===== config.mk =====
export PLATFORM = asap7
export DESIGN_NAME = thermo_enc_dec_flat
export DESIGN_NICKNAME = d
export VERILOG_FILES = /design/src/rtl/thermo_enc_dec_if.sv /design/src/rtl/thermo_enc_dec.sv /design/src/flat_wrapper.sv
export SDC_FILE = /design/constraint.sdc
export NUM_CORES = 1
export LEC_CHECK = 0
export ABC_AREA = 1
export BUFFER_PORTS_ARGS = -buffer_cell BUFx2_ASAP7_75t_R
export CAP_MARGIN = 20
export CORE_AREA = 1.5 1.5 6.4 6.6
export CORNER = BC
export DETAILED_ROUTE_END_ITERATION = 7
export DIE_AREA = 0 0 7.9 8.1
export PLACE_DENSITY = 0.66
export RECOVER_POWER = 100
export SYNTH_ARGS = -nofsm -noshare
export SYNTH_HDL_FRONTEND = slang
export SYNTH_SLANG_ARGS = --single-unit

===== constraint.sdc =====
# times in ps, capacitances in fF
create_clock -name clk -period 240 [get_ports clk]
set_input_delay 24 -clock clk [delete_from_list [all_inputs] [get_ports clk]]
set_output_delay 24 -clock clk [all_outputs]
set_load 1 [all_outputs]

===== src/rtl/thermo_enc_dec_if.sv =====
// Request/result bundle between a fabric-port translator and thermo_enc_dec.
// With THERMO_ENC_DEC_MULTIHOT_EN defined, the bundle also carries multi_hot.
interface thermo_enc_dec_if #(
    parameter int unsigned NUM_PORTS = 8
);
    localparam int unsigned WIDTH = $clog2(NUM_PORTS);

    logic                 in_valid;
    logic [NUM_PORTS-1:0] data_in;
    logic                 enc_valid;
    logic [WIDTH-1:0]     enc_idx;
    logic                 enc_zero;
    logic                 dec_valid;
    logic [NUM_PORTS-1:0] thermo_out;
    logic                 dec_zero;
`ifdef THERMO_ENC_DEC_MULTIHOT_EN
    logic                 multi_hot;

    modport master (
        output in_valid, data_in,
        input  enc_valid, enc_idx, enc_zero, dec_valid, thermo_out, dec_zero, multi_hot
    );
    modport slave (
        input  in_valid, data_in,
        output enc_valid, enc_idx, enc_zero, dec_valid, thermo_out, dec_zero, multi_hot
    );
`else
    modport master (
        output in_valid, data_in,
        input  enc_valid, enc_idx, enc_zero, dec_valid, thermo_out, dec_zero
    );
    modport slave (
        input  in_valid, data_in,
        output enc_valid, enc_idx, enc_zero, dec_valid, thermo_out, dec_zero
    );
`endif
endinterface


===== src/rtl/thermo_enc_dec.sv =====
// Two-stage registered priority encoder (MSB wins) followed by a thermometer decoder.
// Optional multi_hot flag is built only when THERMO_ENC_DEC_MULTIHOT_EN is defined.
module thermo_enc_dec #(
    parameter int unsigned NUM_PORTS = 8
) (
    input  logic           clk,
    input  logic           rst_n,
    thermo_enc_dec_if.slave bus
);
    localparam int unsigned WIDTH = $clog2(NUM_PORTS);

    logic                 enc_valid_q;
    logic [WIDTH-1:0]     enc_idx_q;
    logic [WIDTH-1:0]     enc_idx_d;
    logic                 enc_zero_q;
    logic                 dec_valid_q;
    logic [NUM_PORTS-1:0] thermo_q;
    logic [NUM_PORTS-1:0] thermo_d;
    logic                 dec_zero_q;

    // Highest set bit wins because later iterations overwrite earlier ones.
    always_comb begin
        enc_idx_d = '0;
        for (int unsigned i = 0; i < NUM_PORTS; i++) begin
            if (bus.data_in[i]) enc_idx_d = WIDTH'(i);
        end
    end

    // Any index at or above NUM_PORTS naturally yields all ones here.
    always_comb begin
        thermo_d = '0;
        for (int unsigned k = 0; k < NUM_PORTS; k++) begin
            thermo_d[k] = (k <= 32'(enc_idx_q));
        end
    end

    always_ff @(posedge clk or negedge rst_n) begin
        if (!rst_n) begin
            enc_valid_q <= 1'b0;
            enc_idx_q   <= '0;
            enc_zero_q  <= 1'b0;
        end else begin
            enc_valid_q <= bus.in_valid;
            if (bus.in_valid) begin
                enc_idx_q  <= enc_idx_d;
                enc_zero_q <= (bus.data_in == '0);
            end
        end
    end

    always_ff @(posedge clk or negedge rst_n) begin
        if (!rst_n) begin
            dec_valid_q <= 1'b0;
            thermo_q    <= '0;
            dec_zero_q  <= 1'b0;
        end else begin
            dec_valid_q <= enc_valid_q;
            if (enc_valid_q) begin
                thermo_q   <= enc_zero_q ? '0 : thermo_d;
                dec_zero_q <= enc_zero_q;
            end
        end
    end

`ifdef THERMO_ENC_DEC_MULTIHOT_EN
    logic multi_hot_q;
    logic multi_hot_d;

    // Clearing the lowest set bit leaves something only if two or more bits were set.
    assign multi_hot_d = ((bus.data_in & (bus.data_in - NUM_PORTS'(1))) != '0);

    always_ff @(posedge clk or negedge rst_n) begin
        if (!rst_n) begin
            multi_hot_q <= 1'b0;
        end else if (bus.in_valid) begin
            multi_hot_q <= multi_hot_d;
        end
    end

    assign bus.multi_hot = multi_hot_q;
`endif

    assign bus.enc_valid  = enc_valid_q;
    assign bus.enc_idx    = enc_idx_q;
    assign bus.enc_zero   = enc_zero_q;
    assign bus.dec_valid  = dec_valid_q;
    assign bus.thermo_out = thermo_q;
    assign bus.dec_zero   = dec_zero_q;

endmodule


===== src/flat_wrapper.sv =====
// flat-port wrapper written by rule: the top's interface ports become plain ports
module thermo_enc_dec_flat 
#(
    parameter int unsigned NUM_PORTS = 8
)
  (clk, rst_n, bus_in_valid, bus_data_in, bus_enc_valid, bus_enc_idx, bus_enc_zero, bus_dec_valid, bus_thermo_out, bus_dec_zero);
  thermo_enc_dec_if #(.NUM_PORTS(NUM_PORTS)) bus_i ();
  input  logic clk;
  input  logic rst_n;
  input wire logic [$bits(bus_i.in_valid)-1:0] bus_in_valid;
  input wire logic [$bits(bus_i.data_in)-1:0] bus_data_in;
  output wire logic [$bits(bus_i.enc_valid)-1:0] bus_enc_valid;
  output wire logic [$bits(bus_i.enc_idx)-1:0] bus_enc_idx;
  output wire logic [$bits(bus_i.enc_zero)-1:0] bus_enc_zero;
  output wire logic [$bits(bus_i.dec_valid)-1:0] bus_dec_valid;
  output wire logic [$bits(bus_i.thermo_out)-1:0] bus_thermo_out;
  output wire logic [$bits(bus_i.dec_zero)-1:0] bus_dec_zero;
  assign bus_i.in_valid = bus_in_valid;
  assign bus_i.data_in = bus_data_in;
  assign bus_enc_valid = bus_i.enc_valid;
  assign bus_enc_idx = bus_i.enc_idx;
  assign bus_enc_zero = bus_i.enc_zero;
  assign bus_dec_valid = bus_i.dec_valid;
  assign bus_thermo_out = bus_i.thermo_out;
  assign bus_dec_zero = bus_i.dec_zero;
  thermo_enc_dec #(.NUM_PORTS(NUM_PORTS)) u_core (.clk(clk), .rst_n(rst_n), .bus(bus_i));
endmodule

-- Yosys cells after proc, flatten, opt, wreduce, memory -nomap -nowiden
Index checks and enable logic that the tools add are counted.
- flip-flop bits (word level): 15
- input bits: 11
- output and inout port bits: 15
- logic and storage cells: 22
- $lt $le $gt $ge: 7
- muxes and demuxes: 8
- reductions and logical operators: 1
- operators with widths (cell ; number):
    3-bit 2-to-1 mux ; 6
    3-bit less-or-equal comparator, first input constant ; 4
    8-bit logical NOT ; 1
    8-bit 2-to-1 mux ; 1
    2-bit by 3-bit less-or-equal comparator with 1-bit output, first input constant ; 2
    1-bit by 3-bit less-or-equal comparator with 1-bit output, first input constant ; 1
    1-bit 2-to-1 mux ; 1

-- Longest topological paths before layout
Gate-level depths: netlist (run 1).
- depth after elaboration: 7
- mapped depth: 5
- gate-level depth less buffers: 5

-- Worst setup path after synthesis (run 1)
OpenSTA, ideal clock, no wires.
- kind: register to register
- from: reg u_core.enc_valid_q, in the netlist u_core.bus.enc_valid
- to: reg u_core.thermo_q[3], in the netlist u_core.bus.thermo_out[3]
- library setup time: 15.3 ps
- data arrival time: 101.0 ps
- data required time: 224.7 ps
- setup slack: 123.7 ps
- stages on the path, launching flop included: 4
- buffers on the path: 1
- period minus slack after synthesis: 116.3 ps
- cells stage by stage: DFFASRHQNx1 > BUFx6f > OR4x1 > NAND3x1
- RTL lines (what ; RTL line ; RTL):
    start: declaration ; thermo_enc_dec.sv:12 ; logic enc_valid_q;
    start signal: assignment ; thermo_enc_dec.sv:43 ; enc_valid_q <= bus.in_valid;
    end signal: assignment ; thermo_enc_dec.sv:59 ; thermo_q <= enc_zero_q ? '0 : thermo_d;
    end: declaration ; thermo_enc_dec.sv:17 ; logic [NUM_PORTS-1:0] thermo_q;

-- Final worst setup path (run 1)
- from: reg u_core.enc_valid_q, in the netlist u_core.bus.enc_valid
- to: out bus_enc_valid
- RTL lines (what ; RTL line ; RTL):
    end: declaration ; flat_wrapper.sv:12 ; output wire logic [$bits(bus_i.enc_valid)-1:0] bus_enc_valid;
No word-level cell between the ends.

==> results of run 1 <==
## cells by family after synthesis
logic type	Yosys count
AOI/OAI and AO/OA	16
and+or+nand+nor	14
other	1
DFF	15
buffers and inverters	21
## sequential cells by signal, summed over array words and instances, names as in the netlist
name and flops:
u_core.bus.thermo_out 8, u_core.bus.enc_idx 3, u_core.bus.dec_valid 1, u_core.bus.dec_zero 1, u_core.bus.enc_valid 1, u_core.bus.enc_zero 1
## area by class of cell
type                    count  area (um2)  area share
well taps                  36        1.05      0.0763
clock buffers               4       0.292      0.0212
repair buffers             27        1.97       0.143
inverters                  20       0.904      0.0657
multi-input cells          30        3.21       0.233
flip-flops and latches     15        5.69       0.413
tie cells                  15       0.656      0.0477
## worst min-delay path, stage by stage
cell	delay (ps)
BUFx2	12
NOR2x1	8
AOI21x1	7
## through the flow
| step | hold slack (ps) | setup WS, ps |
|---|---|---|
| floorplan | 7.10 | 124 |
| global placement | 28.8 | 104 |
| detailed placement | 29.3 | 102 |
| CTS | 5.50 | 65.0 |
| global route | 4.79 | 64.3 |
| finish | 6.16 | 70.7 |
## how the worst max path moves through the flow
stage                     slack (ps)  depth (start not counted)                  endpoint
after global placement           104                          2             bus_enc_valid
after floorplan                  124                          3  u_core.bus.thermo_out[3]
after CTS                         65                          2             bus_enc_valid
final                             71                          2             bus_enc_valid
after global routing              64                          2             bus_enc_valid
after detailed placement         102                          2             bus_enc_valid
## layer usage
layer,share of wire,up-vias
M7,0,-
M6,0,0
M5,0.062,0
M4,0.096,12
M3,0.46,32
M2,0.37,351
M1,-,281
## cell usage after synthesis
| cell type | number | share of area |
|---|---|---|
| AND3x1 | 1 | 0.0087 |
| AO21x1 | 2 | 0.017 |
| AO22x1 | 1 | 0.013 |
| AO32x1 | 2 | 0.023 |
| AOI21x1 | 3 | 0.035 |
| AOI22x1 | 1 | 0.015 |
| BUFx6f | 1 | 0.015 |
| DFFASRHQNx1 | 15 | 0.57 |
| INVx1 | 19 | 0.083 |
| INVx3 | 1 | 0.0073 |
| NAND2x1 | 6 | 0.052 |
| NAND3x1 | 1 | 0.016 |
| NOR2x1 | 3 | 0.026 |
| NOR2x2 | 1 | 0.015 |
| OA21x2 | 2 | 0.020 |
| OAI21x1 | 3 | 0.035 |
| OAI22x1 | 2 | 0.029 |
| OR4x1 | 2 | 0.020 |
| TIEHIx1 | 1 | 0.0044 |
## what timing repair did
item	CTS	global route
hold endpoints to repair	16	0
setup buffers	0	0
hold buffers	2	0
## power by group
part | switching, mW | internal [mW] | total (mW)
Clock | 0.0286 | 0.0222 | 0.0508
Sequential | 0.00555 | 0.0858 | 0.0913
Combinational | 0.0214 | 0.0176 | 0.0390
Total | 0.0555 | 0.126 | 0.181
==> summary.txt, run 1 <==
Outcome
  – Status: finished clean

Floorplanning
  – Die area: approximately 64 um2
  – I/O pin count: 26
  – Die Ht: 8.10 um
  – Die width: 7.90 um
  – Initial Util: 0.425
  – Core area: 23.6 um2
  – Row count: 18

Timing
  – Final Slew Violations: 0
  – Setup tns final: 0 ps
  – Clk_skew: between 1.5 and 2 ps
  – Min Tclk post-route: around 170 ps
  – Unrepaired setup endpoints after global routing: no
  – Upper clock frequency limit: approximately 5.9 GHz
  – Worst Tran Pin Value: 60.7 ps
  – Rel. slew slack: 0.810
  – # setup viols final: 0
  – Final hold vios: 0
  – Final period util: 0.705

Finish
  – Most frequent cells in the layout: BUFx2 (31), INVx1 (19), DFFASRHQNx1 (15), TIEHIx1 (15), NAND2x1 (6)
  – Cell area after layout: approximately 14 um2
  – Core Util, Final: 0.583
  – Area Growth Syn to Fin: 37.0%
  – Antenna cells: 0
  – Final #Nets: between 100 and 150
  – FILL cells: ~140
  – Commonest non-fill, non-tap cell in the layout: BUFx2
  – Fraction of layout cells with a size suffix above 1: 0.306
  – Layout Cells excl Fill: 147

Hold path
  – Hold Crit Depth: 3
  – HP Class: in -> reg
  – WHS Endpoint: u_core.bus.enc_idx[0]
  – Hold_sp: bus_data_in[7]

Clock network
  – H-tree depth: 1
  – CTS Buf Count: 3
  – Clock transition at path regs: between 15 and 20 ps
  – CTS tree: done
  – Clk sinks: 15
  – Post_cts resized: 0
  – Clock root cell: BUFx2
  – Worst skew pair latency: ~31 ps
  – Clk buf depth: 2

Detailed routing
  – Wl on M2: ~66 um
  – Via count: approximately 680
  – Initial DRC Count: 2
  – ANT nets after route: 0
  – Vias per Instance: 4.60
  – Post-DR wirelength/cell: roughly 1.2 um
  – WL final: approximately 180 um
  – Drt pass-1 iters: 2
  – M4 WL post-DR: about 17 um
  – Drc violations: 0
  – M3 WL: roughly 81 um

Synthesis
  – Synth Cell Area: between 10 and 15 um2
  – Post-synthesis simple-gate area fraction: 0.138
  – Main combinational cell family by area after synthesis: compound AO/OA/AOI/OAI gates
  – Complex-gate fraction of the synthesized area: 0.187
  – Mean post-synth cell area: around 0.15 um2
  – Yosys cell types: 19
  – Adder-cell share of the synthesized area: 0
  – Yosys warns: 1
  – XOR/XNOR Fraction of Synth Area: 0
  – Register area share after synthesis: 0.566
  – Register bit count reported by yosys: 15
  – Post-Syn Instances: 67

Critical path
  – R2R Setup Slk: ~96 ps
  – Worst r2r src: u_core.bus.enc_valid
  – CP top delay family: flip-flops
  – R2R cell count: 3
  – Crit path cell chain: INVx1 > BUFx2
  – Crit-path max cell delay: about 67 ps
  – Startpoint types: flip-flop
  – Worst Path Required: 216 ps
  – Crit path max fanout: 10
  – WP buf/inv: 2
  – Worst path slowest cell: DFFASRHQNx1
  – Worst EP arrival: about 150 ps
  – CP Class: reg -> out
  – Crit. Startpoint: u_core.bus.enc_valid
  – CP Capture Type: output port
  – Reg2reg end: u_core.bus.thermo_out[3]

Placed design
  – Placed cell area: 13.4 um2
  – PortBufs: 25
  – Hpwl dp: approximately 150 um
  – Routability cong.: around 0.48
  – Dpl cells: 141

Power and ir drop
  – Overall power: around 0.18 mW
  – Leak: 5.68 nW
  – Pwr dens: 13200 mW/mm2
  – Peak VDD IR: between 0.005 and 0.006 V

GRT
  – Total Routing Usage GR: 0.0362
  – Largest net degree at the start of global routing: 16
  – GR Layer Usage M3: 0.0658
  – Total grt overflow: 0
  – Gr busiest metal: M2
  – M4 Use GR: 0.0140
  – Number of global-route vias before repair: around 660
  – First-pass GRT wire length: between 200 and 300 um
  – GR Layer Usage M2: 0.0733

Flow run
  – Max Cap Viol: 0
(Power assumes the default switching activity.)
==> inputs of run 2 (changes only) <==
Settings changed: PLACE_DENSITY 0.66 to 0.68.
Clock period 240 ps to 150 ps, I/O delays scaled along.
==> run 2 against run 1 <==
Net effect:
- flip-flop and latch count stayed put
- non-clock buffer count rose by 9
- final area rose by 4.8%
- sequential power increased by 59%
- utilization rose by 2.8 points
- worst setup slack worse by 62 ps
- clock skew barely moved
- total power rose by 64%
- combinational power grew 76%
- critical path depth unchanged
- sequential share of layout area fell by 1.9 points
==> summary.txt, run 2 (synthesis gave the netlist of run 1 again) <==
Outcome
  – Status: finished clean (unchanged)

Finish
  – Final #Nets: 132 (was 123)
  – Antenna cells: 0 (unchanged)
  – Commonest non-fill, non-tap cell in the layout: BUFx2 (unchanged)
  – Core Util, Final: 0.610 (was 0.583)
  – Cell area after layout: 14.4 um2 (was 13.8 um2)
  – Area Growth Syn to Fin: 43.5% (was 37.0%)
  – Layout Cells excl Fill: 156 (was 147)
  – FILL cells: 147 (was 138)
  – Fraction of layout cells with a size suffix above 1: 0.358 (was 0.306)
  – Most frequent cells in the layout: BUFx2 (40), INVx1 (19), DFFASRHQNx1 (15), TIEHIx1 (15), NAND2x1 (6) (was BUFx2 (31), INVx1 (19), DFFASRHQNx1 (15), TIEHIx1 (15), NAND2x1 (6))
  – Flip-flop count of the largest register after layout: 8 (unchanged)

Power and ir drop
  – Combinational share of power: 0.232 (was 0.215)
  – Internal power: 0.205 mW (was 0.126 mW)
  – Peak VDD IR: 0.00701 V (was 0.00509 V)
  – Sequential share of power: 0.489 (was 0.504)
  – Leak: 6.10 nW (was 5.68 nW)
  – Pwr dens: 20600 mW/mm2 (was 13200 mW/mm2)
  – Sw frac: 0.310 (was 0.307)
  – Overall power: 0.297 mW (was 0.181 mW)
  – Clk pwr share: 0.279 (was 0.281)
  – Psw: 0.0921 mW (was 0.0555 mW)

Timing
  – Upper clock frequency limit: approximately 7.1 GHz
  – Unrepaired setup endpoints after global routing: no (unchanged)
  – Worst setup margin: 8.74 ps (was 70.7 ps)
  – Final hold vios: 0 (unchanged)
  – Worst Tran Pin Value: 51.5 ps (was 60.7 ps)
  – Clk_skew: 1.92 ps (was 1.96 ps)
  – Rel. slew slack: 0.839 (was 0.810)
  – Final period util: 0.942
  – # setup viols final: 0 (unchanged)
  – Hold Slack: 1.34 ps (was 6.16 ps)
  – Min Tclk post-route: 141 ps
  – Setup tns final: 0 ps (unchanged)
  – Final Slew Violations: 0 (unchanged)

Clock network
  – CTS Buf Count: 3 (unchanged)
  – Post_cts resized: 0 (unchanged)
  – Clk sinks: 15 (unchanged)
  – Clock root cell: BUFx2 (unchanged)
  – CTS tree: done (unchanged)
  – H-tree depth: 1 (unchanged)
  – Clock transition at path regs: 19 ps (was 18 ps)
  – Clk buf depth: 2 (unchanged)
  – Worst skew pair latency: 31 ps (about the same)

Placed design
  – Routability cong.: 0.489 (was 0.479)
  – PortBufs: 25 (unchanged)
  – DP Worst Slack: 25.5 ps (was 102 ps)
  – Placed cell area: 13.5 um2 (was 13.4 um2)
  – Hpwl dp: 162 um (was 150 um)
  – Dpl cells: 142 (was 141)

Critical path
  – Worst EP arrival: 126 ps (was 145 ps)
  – Startpoint types: flip-flop (unchanged)
  – CP Class: reg -> out (unchanged)
  – Worst Path Required: 135 ps (was 216 ps)
  – Crit path max fanout: 5 (was 10)
  – CP Capture Type: output port (unchanged)

Detailed routing
  – Vias per Instance: 4.68 (was 4.60)
  – Drc violations: 0 (unchanged)
  – ANT nets after route: 0 (unchanged)
  – Initial DRC Count: 14 (was 2)
  – Drt pass-1 iters: 2 (unchanged)
  – WL final: 194 um (was 177 um)
  – Via count: 730 (was 676)
  – Post-DR wirelength/cell: 1.24 um (was 1.20 um)

GRT
  – Number of global-route vias before repair: 718 (was 664)
  – First-pass GRT wire length: 308 um (was 291 um)
  – Total Routing Usage GR: 0.0396 (was 0.0362)
  – Total grt overflow: 0 (unchanged)
  – Largest net degree at the start of global routing: 16 (unchanged)

Floorplanning
  – Core area: 23.6 um2 (unchanged)
  – Die width: 7.90 um (unchanged)
  – Die area: 64.0 um2 (unchanged)
  – Row count: 18 (unchanged)
  – Initial Util: 0.425 (unchanged)
  – Die Ht: 8.10 um (unchanged)
  – I/O pin count: 26 (unchanged)

Flow run
  – Max Cap Viol: 0 (unchanged)

Hold path
  – HP Class: in -> reg (unchanged)
[run 2: timing repair]
action	in CTS	in global routing
hold buffers	8	1
setup buffers	1	0
endpoints found under the hold margin	19	1
endpoints found under the setup margin	1	0
[run 2: power by group through the flow]
stage               sequential [mW]  combinational, mW  clock [mW]
CTS                           0.145             0.0699      0.0834
global placement              0.149             0.0631           0
detailed placement            0.150             0.0635           0
finish                        0.145             0.0688      0.0829
global route                  0.145             0.0730      0.0885
floorplan                     0.148             0.0373           0
[run 2: final cells by class]
type,count,area (um2),share of cell area
well taps,36,1.05,0.0728
repair buffers,36,2.62,0.182
inverters,20,0.904,0.0627
clock buffers,4,0.292,0.0202
multi-input cells,30,3.21,0.222
tie cells,15,0.656,0.0455
flip-flops and latches,15,5.69,0.394
[run 2: worst max-delay path, stage by stage (launching register included)]
cell and delay (ps):
DFFASRHQNx1 53, INVx1 23, BUFx2 19
[run 2: routing by layer]
metal  GRT usage  up-vias  wire (um)
M4        0.0160       13         22
M2        0.0749      381         66
M3        0.0769       37         94
M1             -      299          -
M6             0        0          0
M5        0.0275        0         10
M7             0        -          0
[run 2: final timing paths]
kind	slack, ps	start	depth (start not counted)	to
max	9	u_core.bus.enc_idx[2]	2	bus_enc_idx[2]
min	1	bus_data_in[3]	3	u_core.bus.enc_zero
max reg2reg	13	u_core.bus.enc_valid	4	u_core.bus.thermo_out[3]
min reg2reg	39	u_core.bus.dec_zero	1	u_core.bus.dec_zero
max in group asynchronous	128	rst_n	3	u_core.bus.thermo_out[7]
min in group asynchronous	9	rst_n	3	u_core.bus.enc_idx[1]
==> inputs of run 3 (changes only) <==
Settings changed: PLACE_DENSITY 0.68 to 0.66.
Clock period 150 ps to 140 ps, I/O delays scaled along.
==> run 3 against run 2 <==
Net effect:
- clock power up 4.8%
- worst setup slack about the same
- clock-buffer cell count unchanged
- global-route usage about the same
- clock skew down 0.22 ps
- die area unchanged
- sequential power up 6%
- register-to-register slack worse by 4 ps
==> summary.txt, run 3 (synthesis gave the netlist of run 1 again) <==
Detailed routing
  – Initial DRC Count: 6 (was 14)
  – Drt pass-1 iters: 2 (unchanged)
  – ANT nets after route: 0 (unchanged)
  – WL final: 182 um (was 194 um)
  – Drc violations: 0 (unchanged)
  – Via count: 726 (was 730)
  – Post-DR wirelength/cell: 1.14 um (was 1.24 um)
  – Vias per Instance: 4.57 (was 4.68)

Critical path
  – Crit-path max cell delay: 45 ps (was 53 ps)
  – Worst path slowest cell: DFFASRHQNx1 (unchanged)
  – CP Class: reg -> reg (was reg -> out)
  – R2R Setup Slk: 9 ps (was 13 ps)
  – Worst Path Required: 158 ps (was 135 ps)
  – Reg2reg end: u_core.bus.thermo_out[3] (unchanged)
  – Crit. Startpoint: u_core.bus.enc_valid (was u_core.bus.enc_idx[2])
  – Startpoint types: flip-flop (unchanged)
  – WP buf/inv: 1 (was 2)
  – Crit path max fanout: 7 (was 5)
  – R2R cell count: 4 (unchanged)
  – Worst r2r src: u_core.bus.enc_valid (unchanged)
  – CP Capture Type: flip-flop (was output port)
  – Worst EP arrival: 149 ps (was 126 ps)
  – Crit path cell chain: BUFx2 > NOR2x1 > NAND2x1 > NAND3x1 (was INVx1 > BUFx2)
  – CP top delay family: simple AND/OR/NAND/NOR gates (was flip-flops)

GRT
  – Total grt overflow: 0 (unchanged)
  – Number of global-route vias before repair: 775 (was 718)
  – Largest net degree at the start of global routing: 16 (unchanged)
  – First-pass GRT wire length: 325 um (was 308 um)
  – Total Routing Usage GR: 0.0400 (was 0.0396)

Clock network
  – Clock root cell: BUFx2 (unchanged)
  – CTS tree: done (unchanged)
  – Clk sinks: 15 (unchanged)
  – Worst skew pair latency: 31 ps (about the same)
  – Clock transition at path regs: 18 ps (was 19 ps)
  – CTS Buf Count: 3 (unchanged)
  – Post_cts resized: 0 (unchanged)
  – Clk buf depth: 2 (unchanged)
  – H-tree depth: 1 (unchanged)

Floorplanning
  – Initial Util: 0.425 (unchanged)
  – Die area: 64.0 um2 (unchanged)
  – I/O pin count: 26 (unchanged)
  – Die width: 7.90 um (unchanged)
  – Die Ht: 8.10 um (unchanged)
  – Core area: 23.6 um2 (unchanged)
  – Row count: 18 (unchanged)

Placed design
  – PortBufs: 25 (unchanged)
  – Routability cong.: 0.476 (was 0.489)
  – DP Worst Slack: 22.3 ps (was 25.5 ps)
  – Hpwl dp: 154 um (was 162 um)

Finish
  – Fraction of layout cells with a size suffix above 1: 0.374 (was 0.358)
  – Most frequent cells in the layout: BUFx2 (41), INVx1 (19), DFFASRHQNx1 (15), TIEHIx1 (15), NAND2x1 (6) (was BUFx2 (40), INVx1 (19), DFFASRHQNx1 (15), TIEHIx1 (15), NAND2x1 (6))
  – Flip-flop count of the largest register after layout: 8 (unchanged)
  – FILL cells: 146 (was 147)
  – Antenna cells: 0 (unchanged)
  – Final #Nets: 135 (was 132)
  – Commonest non-fill, non-tap cell in the layout: BUFx2 (unchanged)
  – Area Growth Syn to Fin: 46.0% (was 43.5%)

Outcome
  – Status: finished clean (unchanged)

Power and ir drop
  – Pwr dens: 21700 mW/mm2 (was 20600 mW/mm2)
  – Leak: 6.36 nW (was 6.10 nW)
  – Peak VDD IR: 0.00753 V (was 0.00701 V)

Timing
  – Setup tns final: 0 ps (unchanged)
  – Final period util: 0.938
  – Worst setup margin: 8.74 ps (about the same)
  – Final Slew Violations: 0 (unchanged)
  – Min Tclk post-route: ~130 ps
  – Worst Tran Pin Value: 48.1 ps (was 51.5 ps)
  – Upper clock frequency limit: between 7 and 8 GHz
  – Rel. slew slack: 0.850 (was 0.839)
  – Clk_skew: 1.69 ps (was 1.92 ps)
  – Final hold vios: 0 (unchanged)
  – # setup viols final: 0 (unchanged)
  – Unrepaired setup endpoints after global routing: no (unchanged)

Hold path
  – Hold_sp: bus_data_in[6] (was bus_data_in[3])
  – WHS Endpoint: u_core.bus.enc_idx[0] (was u_core.bus.enc_zero)
  – HP Class: in -> reg (unchanged)
  – Hold Crit Depth: 4 (was 3)

Flow run
  – Max Cap Viol: 0 (unchanged)
-- run 3: stage by stage --
stage / std cells / power, mW / hold slack (ps) / util / cell area [um2]
2_1_floorplan: 81 / 0.198 / -2.90 / - / 10.7
3_3_place_gp: 142 / 0.228 / 19.1 / 0.570 / 13.5
3_5_place_dp: 142 / 0.228 / 19.1 / 0.570 / 13.5
4_1_cts: 157 / 0.319 / 1.10 / 0.618 / 14.6
5_1_grt: 159 / 0.329 / 0.986 / 0.621 / 14.7
6_report: 159 / 0.318 / 1.62 / 0.621 / 14.7
-- run 3: repair_timing --
action / CTS / global route
cloned: 0 / 0
setup buffers: 2 / 2
hold buffers: 9 / 0
endpoints found under the hold margin: 19 / 0
setup endpoints to repair: 2 / 1
-- run 3: worst max-delay path by stage --
stage / endpoint / slack [ps] / cells after the start
global route: u_core.bus.thermo_out[3] / 3 / 4
detailed placement: u_core.bus.thermo_out[3] / 22 / 2
floorplan: u_core.bus.thermo_out[3] / 24 / 3
CTS: bus_enc_idx[1] / 5 / 2
finish: u_core.bus.thermo_out[3] / 9 / 4
global placement: u_core.bus.thermo_out[3] / 24 / 2
-- run 3: final cells by class --
class / count / area [um2] / share of cell area
clock buffer: 4 / 0.292 / 0.0199
inverter: 20 / 0.904 / 0.0616
multi-input combinational: 30 / 3.21 / 0.219
sequential: 15 / 5.69 / 0.388
tap: 36 / 1.05 / 0.0716
tie: 15 / 0.656 / 0.0447
timing repair buffer: 39 / 2.87 / 0.196
-- run 3: layer usage --
layer	GRT usage	share of wire	wire length, um
M7	0	0	0
M6	0	0	0
M5	0.0288	0.066	12
M4	0.0153	0.12	21
M3	0.0817	0.46	83
M2	0.0704	0.35	64
-- run 3: worst min-delay path, cell delays in order --
cell	delay, ps
BUFx2	10
INVx1	6
NAND2x1	10
AOI21x1	7
-- run 3: power by group --
part	switching (mW)	total, mW	internal, mW	leakage, nW
registers	0.00736	0.154	0.147	1.81
logic	0.0404	0.0766	0.0362	4.38
clock network	0.0488	0.0869	0.0381	0.174
